$ cat config.mk
export PLATFORM = asap7
export DESIGN_NAME = midi_cdc_byte_scheduler
export DESIGN_NICKNAME = d
export VERILOG_FILES = /design/src/rtl/midi_cdc_byte_scheduler.sv
export SDC_FILE = /design/constraint.sdc
export NUM_CORES = 1
export LEC_CHECK = 0
export ABC_AREA = 1
export BUFFER_PORTS_ARGS = -buffer_cell BUFx4_ASAP7_75t_R
export CAP_MARGIN = 10
export CELL_PAD_IN_SITES_DETAIL_PLACEMENT = 0
export CELL_PAD_IN_SITES_GLOBAL_PLACEMENT = 1
export CORE_UTILIZATION = 38
export CORNER = TC
export DETAILED_ROUTE_END_ITERATION = 8
export PLACE_DENSITY_LB_ADDON = 0.15
export REMOVE_ABC_BUFFERS = 1
export SLEW_MARGIN = 20
export SYNTH_ARGS = -nofsm -noshare
export SYNTH_HDL_FRONTEND = slang
export SYNTH_SLANG_ARGS = --single-unit
export TNS_END_PERCENT = 5
$ cat constraint.sdc
# times in ps, capacitances in fF
create_clock -name clkA -period 230 [get_ports clkA]
set_input_delay 23 -clock clkA [delete_from_list [all_inputs] [get_ports clkA]]
set_output_delay 23 -clock clkA [all_outputs]
set_load 10 [all_outputs]
$ cat src/rtl/midi_cdc_byte_scheduler.sv
`default_nettype none
// ============================================================================
//  Module      : midi_cdc_byte_scheduler
//  Description : Source-domain (clkA) controller that shares one pulse-resync
//                byte crossing between the MIDI UART receiver (source 0) and
//                the control/sequencer path (source 1). It arbitrates
//                round-robin, launches each byte as a single-cycle validA
//                pulse, holds dataA/srcA stable for HOLD_CYCLES further
//                cycles and enforces a launch spacing of HOLD_CYCLES+2.
//  Revision    : 1.0 - initial release
// ============================================================================
module midi_cdc_byte_scheduler #(
  // Cycles dataA is held after the launch cycle (legal range 1..255).
  parameter int HOLD_CYCLES = 8
) (
  input  logic       clkA,
  input  logic       rst_n,
  input  logic       en,
  input  logic       valid0,
  input  logic [7:0] data0,
  output logic       ready0,
  input  logic       valid1,
  input  logic [7:0] data1,
  output logic       ready1,
  output logic       validA,
  output logic [7:0] dataA,
  output logic       srcA,
  output logic       busy
);

  // Counter load value: HOLD lasts from this value down to zero inclusive.
  localparam logic [7:0] c_HOLD_LOAD = 8'(HOLD_CYCLES - 1);

  typedef enum logic [1:0] {
    IDLE   = 2'd0,
    LAUNCH = 2'd1,
    HOLD   = 2'd2
  } state_t;

  state_t     r_state;
  logic       r_ptr;       // preferred source when both request
  logic [7:0] r_holdCnt;   // remaining HOLD cycles after the current one
  logic       r_validA;
  logic [7:0] r_dataA;
  logic       r_srcA;

  logic       w_canAccept;
  logic       w_grant0;
  logic       w_grant1;
  logic       w_accept;
  logic       w_acceptId;
  logic [7:0] w_acceptData;

  // Arbitration: a lone requester wins, a tie goes to the priority pointer.
  // Reset gates the readies so nothing is granted while rst_n is low.
  always_comb begin
    w_canAccept  = rst_n && en && (r_state == IDLE);
    w_grant0     = w_canAccept && valid0 && (!valid1 || !r_ptr);
    w_grant1     = w_canAccept && valid1 && (!valid0 ||  r_ptr);
    w_accept     = w_grant0 || w_grant1;
    w_acceptId   = w_grant1;
    w_acceptData = w_grant1 ? data1 : data0;
  end

  assign ready0 = w_grant0;
  assign ready1 = w_grant1;
  assign validA = r_validA;
  assign dataA  = r_dataA;
  assign srcA   = r_srcA;
  assign busy   = (r_state != IDLE);

  // Launch/hold sequencer with registered crossing outputs.
  always_ff @(posedge clkA or negedge rst_n) begin
    if (!rst_n) begin
      r_state   <= IDLE;
      r_ptr     <= 1'b0;
      r_holdCnt <= 8'd0;
      r_validA  <= 1'b0;
      r_dataA   <= 8'h00;
      r_srcA    <= 1'b0;
    end else begin
      case (r_state)
        IDLE: begin
          r_validA <= 1'b0;
          if (w_accept) begin
            r_dataA  <= w_acceptData;
            r_srcA   <= w_acceptId;
            r_ptr    <= ~w_acceptId;
            r_validA <= 1'b1;
            r_state  <= LAUNCH;
          end
        end
        LAUNCH: begin
          r_validA  <= 1'b0;
          r_holdCnt <= c_HOLD_LOAD;
          r_state   <= HOLD;
        end
        HOLD: begin
          r_validA <= 1'b0;
          if (r_holdCnt == 8'd0) begin
            r_state <= IDLE;
          end else begin
            r_holdCnt <= r_holdCnt - 8'd1;
          end
        end
        default: begin
          r_validA <= 1'b0;
          r_state  <= IDLE;
        end
      endcase
    end
  end

endmodule
`default_nettype wire
==> results.sh, run 1 <==
export IMPL_outcome="finished with violations"
export IMPL_violations="negative setup slack"
export IMPL_finClkSkew_ps=3.91
export IMPL_rsz0062_at_grt="yes"
export IMPL_fin_crit_sh_pct=109
export IMPL_cp_required_ps=207
export IMPL_clk_latency_ps=47
export IMPL_initial_core_util_pct=40.3
export IMPL_power_w=0.000723
export IMPL_io_pins=34
export IMPL_regToRegSetupSlack_ps=-5
export IMPL_path_class="reg -> out"
export IMPL_die_h_um=9.09
export IMPL_cts_root_buf="BUFx2"
export IMPL_finalSetupViolCount=9
export IMPL_nets=254
export IMPL_fin_crit_ps=251
export IMPL_fin_ws_ps=-20.8
export IMPL_grt_pass1_wl_um=644
export IMPL_path_cells="NAND2x2 -> NOR2x2 -> BUFx3 -> AND2x4 -> BUFx12f"
export IMPL_min_path_cells=3
export IMPL_start_kind="flip-flop"
export IMPL_dp_hpwl_um=294
export IMPL_finalNonFillerCells=282
export IMPL_slowest_stage="DFFASRHQNx1"
export IMPL_via_per_inst=5.21
export IMPL_first_global_vias=1489
export IMPL_netlist_instances=145
export IMPL_clk_pin_slew_ps=36
export IMPL_slew_headroom_pct=77.0
export IMPL_grtUsageTotal_pct=6.27
export IMPL_min_delay_start="data1[7]"
export IMPL_routed_wl_um=373
export IMPL_overflow=0
export IMPL_yosysTopAreaCellShare_pct=41.7
export IMPL_core_region_area_um2=47.4
export IMPL_p_leak_nw=21.8
export IMPL_cp_depth=5
export IMPL_finalMaxSlewViolations=0
export IMPL_dp_cells=264
export IMPL_postSynthAreaPerCell_um2=0.132
export IMPL_htree_num_levels=1
export IMPL_wl_per_cell_um=1.32
export IMPL_cpLargestDelayFamily="flip-flops"
export IMPL_clkSinkCount=21
export IMPL_hold_viol_final=0
export IMPL_holdPathEnd="dataA[7]"
export IMPL_rr_startpoint="r_state[1]"
export IMPL_synth_yosys_warnings=1
export IMPL_maxCapViolations=0
export IMPL_crit_arrival_ps=228
export IMPL_drc=0
export IMPL_setup_tns_ps=-63.2
export IMPL_cts_tree="built"
export IMPL_synth_distinct_cells=20
export IMPL_syn_area_um2=19.1
export IMPL_fmax_mhz=3990
export IMPL_rows=25
export IMPL_drive_gt1_share_pct=36.6
export IMPL_worst_path_buf_inv=2
export IMPL_tightestPinTransition_ps=73.7
export IMPL_first_pass_iters=2
export IMPL_powerDensity_mw_per_mm2=25700
export IMPL_slowest_delay_ps=75
export IMPL_final_area_um2=28.1
export IMPL_setup_worst_path_end_class="output pin"
export IMPL_gp_congestion=0.497
export IMPL_ctsLongestPathBuffers=2
export IMPL_synth_largest_area_cell="DFFASRHQNx1"
export IMPL_synth_area_leaders="DFFASRHQNx1 (42%), OAI21x1 (16%), NAND2x1 (12%), NOR2x1 (7.3%), INVx1 (5.7%)"
export IMPL_dr_total_vias=1469
export IMPL_pre_cts_ws_ps=-2.37
export IMPL_cts_buffers_inserted=3
export IMPL_grt_max_degree=22
export IMPL_numPortBuffers=33
export IMPL_n_antenna_cell=0
export IMPL_ir_worst_vdd_uv=5490
export IMPL_critPathMaxFanout=3
export IMPL_seq_area_frac_synth_pct=41.7
export IMPL_drt_iter0_markers=2
export IMPL_timing_rr_end="dataA[2]"
export IMPL_die_area_um2=82.6
export IMPL_hold_class="in -> reg"
export IMPL_drtAntennaViolNets=0
export IMPL_ys_ff_latch=21
export IMPL_die_w_um=9.09
export IMPL_worst_r2r_cell_count=7
export IMPL_placed_area_um2=26.3
export IMPL_area_growth_synth_to_final_pct=47.1
==> what timing repair did <==
item,in CTS,in global routing
setup buffers,5,0
hold endpoints to repair,29,0
setup endpoints to repair,9,14
hold buffers,9,0
resized for setup,9,0
pin swaps,3,2
==> tightest hold or removal path, delay by kind of cell <==
| family | cells | cell delay (ps) |
|---|---|---|
| and+or+nand+nor | 2 | 26 |
| buffers and inverters | 1 | 22 |
==> flip-flops by register name, summed over array words and instances, names as in the netlist <==
register,count
dataA,8
r_holdCnt,8
r_ptr,1
r_state,2
srcA,1
validA,1
==> cell families after synthesis <==
group                  synth area share (%)
XOR/XNOR                               1.68
AO/OA/AOI/OAI                          21.5
buffers and inverters                  8.09
other                                 0.229
flip-flops                             41.7
AND/OR/NAND/NOR                        26.8
==> power breakdown <==
group,switching [W],internal [W]
Combinational,0.000294,0.000184
Sequential,0.0000266,0.000168
Clock,0.0000328,0.0000178
Total,0.000353,0.000370
==> through the flow <==
| stage | util, % | hold slack (ps) |
|---|---|---|
| global route | 59.3 | 3.39 |
| detailed placement | 55.4 | 56.3 |
| global placement | 55.4 | 55.9 |
| finish | 59.3 | 4.82 |
| floorplan | - | 1.84 |
| CTS | 59.3 | 3.47 |
==> Yosys cell counts <==
library cell  number
INVx5              1
AO21x2             1
DFFASRHQNx1       21
OAI21x1           26
INVx1             25
NAND3x1            3
AOI21x1            6
AO21x1             2
AND2x2             4
TIEHIx1            1
NOR2x1            16
XOR2x2             2
NAND2x1           27
NAND2x2            2
NOR2x2             1
INVx4              1
BUFx3              1
AND3x1             1
INVx2              3
OA21x2             1
==> final cells by class <==
class | instances | area [um^2]
clock buffer | 4 | 0.292
fill | 279 | 19.3
inverter | 30 | 1.47
multi-input combinational | 92 | 9.67
sequential | 21 | 7.96
tap | 50 | 1.46
tie | 21 | 0.919
timing repair buffer | 64 | 6.33
==> cell usage in the layout (no fill, tap or decap) <==
| cell | synthesis | final |
|---|---|---|
| INVx2 | 3 | 2 |
| DFFASRHQNx1 | 21 | 21 |
| NAND2x2 | 2 | 3 |
| AO21x2 | 1 | 1 |
| BUFx2 | 0 | 13 |
| AOI21x1 | 6 | 6 |
| INVx5 | 1 | 1 |
| INVx4 | 1 | 1 |
| OA21x2 | 1 | 1 |
| AO21x1 | 2 | 2 |
| NAND2x1 | 27 | 26 |
| TIEHIx1 | 1 | 21 |
| NAND3x1 | 3 | 3 |
| AND2x2 | 4 | 3 |
| BUFx6f | 0 | 1 |
| XOR2x2 | 2 | 2 |
| BUFx12f | 0 | 2 |
| NOR2x2 | 1 | 1 |
| OAI21x1 | 26 | 26 |
| INVx1 | 25 | 25 |
| INVx3 | 0 | 1 |
| BUFx3 | 1 | 21 |
| NOR2x1 | 16 | 16 |
| AND2x4 | 0 | 1 |
| AND3x1 | 1 | 1 |
| BUFx4 | 0 | 31 |
==> metal layers <==
metal	vias to the layer above	wire length, um	track usage [%]
M1	595	-	-
M2	775	142	13.1
M3	79	179	12.5
M4	20	34	2.59
M5	0	16	2.38
M6	0	0	0
M7	-	0	0
==> worst max-delay path by stage <==
stage	from	end	slack [ps]
2_1_floorplan	r_state[1]	dataA[0]	-38
3_3_place_gp	r_state[0]	dataA[1]	4
3_5_place_dp	r_state[0]	dataA[1]	-2
4_1_cts	r_state[0]	ready0	-23
5_1_grt	r_state[1]	ready0	-27
6_report	r_state[0]	ready0	-21
No activity file was read; power rests on OpenSTA's default activity.
==> run 2: changes to the inputs <==
Settings changed: REMOVE_ABC_BUFFERS 1 to not set.
==> results.sh, run 2 (synthesis results as in run 1) <==
export IMPL_ir_worst_vdd_uv=4800
export IMPL_grt_max_degree=22
export IMPL_overflow=0
export IMPL_final_cell_mix="BUFx4 (30), OAI21x1 (26), NAND2x1 (25)"
export IMPL_path_class="reg -> out"
export IMPL_via_per_inst=5.31
export IMPL_critPathMaxFanout=4
export IMPL_drt_iter0_markers=16
export IMPL_placed_area_um2=26.2
export IMPL_final_area_um2=28.4
export IMPL_nets=255
export IMPL_fin_crit_ps=245
export IMPL_fmax_mhz=4080
export IMPL_busiest_layer="M2"
export IMPL_numPortBuffers=33
export IMPL_cts_tree="built"
export IMPL_crit_arrival_ps=222
export IMPL_gp_congestion=0.492
export IMPL_drive_gt1_share_pct=39.1
export IMPL_die_area_um2=82.6
export IMPL_power_w=0.000753
export IMPL_drtAntennaViolNets=0
export IMPL_rsz0062_at_grt="yes"
export IMPL_fin_ws_ps=-15.3
export IMPL_drc=0
export IMPL_p_leak_nw=22.1
export IMPL_fill_cells=264
export IMPL_use_m4_pct=2.22
export IMPL_rows=25
export IMPL_hold_class="in -> reg"
export IMPL_dp_hpwl_um=292
export IMPL_die_h_um=9.09
export IMPL_cts_buffers_inserted=3
export IMPL_routed_wl_um=370
export IMPL_outcome="finished with violations"
export IMPL_clk_pin_slew_ps=38
export IMPL_cts_root_buf="BUFx2"
export IMPL_htree_num_levels=1
export IMPL_start_kind="flip-flop"
export IMPL_powerDensity_mw_per_mm2=26500
export IMPL_area_growth_synth_to_final_pct=48.8
export IMPL_clk_latency_ps=48
export IMPL_initial_core_util_pct=40.3
export IMPL_finalMaxSlewViolations=0
export IMPL_setup_worst_path_end_class="output pin"
export IMPL_maxCapViolations=0
export IMPL_tightestPinTransition_ps=64.0
export IMPL_clkSinkCount=21
export IMPL_core_region_area_um2=47.4
export IMPL_first_global_vias=1569
export IMPL_grt_pass1_wl_um=627
export IMPL_mostFrequentLayoutCell="BUFx4"
export IMPL_seqCellArea_um2=7.96
export IMPL_fin_crit_sh_pct=107
export IMPL_io_pins=34
export IMPL_hold_viol_final=0
export IMPL_n_antenna_cell=0
export IMPL_finalSetupViolCount=2
export IMPL_use_m2_pct=12.7
export IMPL_dr_total_vias=1503
export IMPL_grtUsageTotal_pct=6.19
export IMPL_die_w_um=9.09
export IMPL_wl_per_cell_um=1.31
export IMPL_grtUsagem3_pct=12.5
export IMPL_ctsLongestPathBuffers=2
export IMPL_cp_required_ps=207
export IMPL_multi_input_area_um2=9.72
export IMPL_finClkSkew_ps=4.08
export IMPL_violations="negative setup slack"
export IMPL_first_pass_iters=2
export IMPL_slew_headroom_pct=80.0
## run 2: changes by cell type in the layout (fill, tap and decap cells not counted), sizes merged
cell / delta
BUF: +1
## run 2: metal layers
metal,vias up,wire [um]
M7,-,0
M6,0,0
M5,0,20
M4,21,33
M3,63,177
M2,822,140
M1,597,-
## run 2: layout make-up
class                      count  share of cell area, %
multi-input combinational     92                   34.2
sequential                    21                   28.0
timing repair buffer          65                   22.6
inverter                      30                   5.28
tap                           50                   5.13
tie                           21                   3.23
clock buffer                   4                   1.49
## run 2: what timing repair did
item / 4_1_cts / 5_1_grt
hold buffers: 9 / 0
endpoints found under the hold margin: 29 / 0
setup buffers: 7 / 1
endpoints found under the setup margin: 12 / 17
gates resized for setup: 6 / 5
pin swaps: 2 / 2
## run 2: worst max-delay path, stage by stage, from the launching register on
cell	delay (ps)
DFFASRHQNx1	76
NAND2x2	24
NOR2x2	19
NAND2x2	22
INVx5	11
BUFx12f	20
## run 2: report_power, final
group	internal, W	total, W	switching [W]	leakage, nW
logic	0.000192	0.000492	0.000299	18.1
clock network	0.0000317	0.0000669	0.0000352	0.512
registers	0.000168	0.000194	0.0000263	3.47
## run 2: final timing paths
kind,startpoint,endpoint,slack (ps),cells after the start
setup / recovery,r_state[0],ready1,-15,5
hold / removal,data1[7],dataA[7],3,3
setup reg to reg,r_state[1],dataA[3],1,7
hold reg to reg,dataA[5],dataA[5],69,3
max in group asynchronous,rst_n,r_holdCnt[6],195,3
min in group asynchronous,rst_n,dataA[3],12,3
## run 2: stage by stage
stage          util [%]  TNS [ps]  std cells  setup slack, ps  hold WS (ps)
3_3_place_gp       55.3     -7.12        262            -3.32          55.7
4_1_cts            59.5     -31.3        282            -15.8          2.90
3_5_place_dp       55.3     -31.2        262            -7.50          56.2
2_1_floorplan         -      -187        165            -17.3          1.84
6_report           60.0     -30.2        283            -15.3          3.40
5_1_grt            60.0     -75.6        283            -22.2          2.32
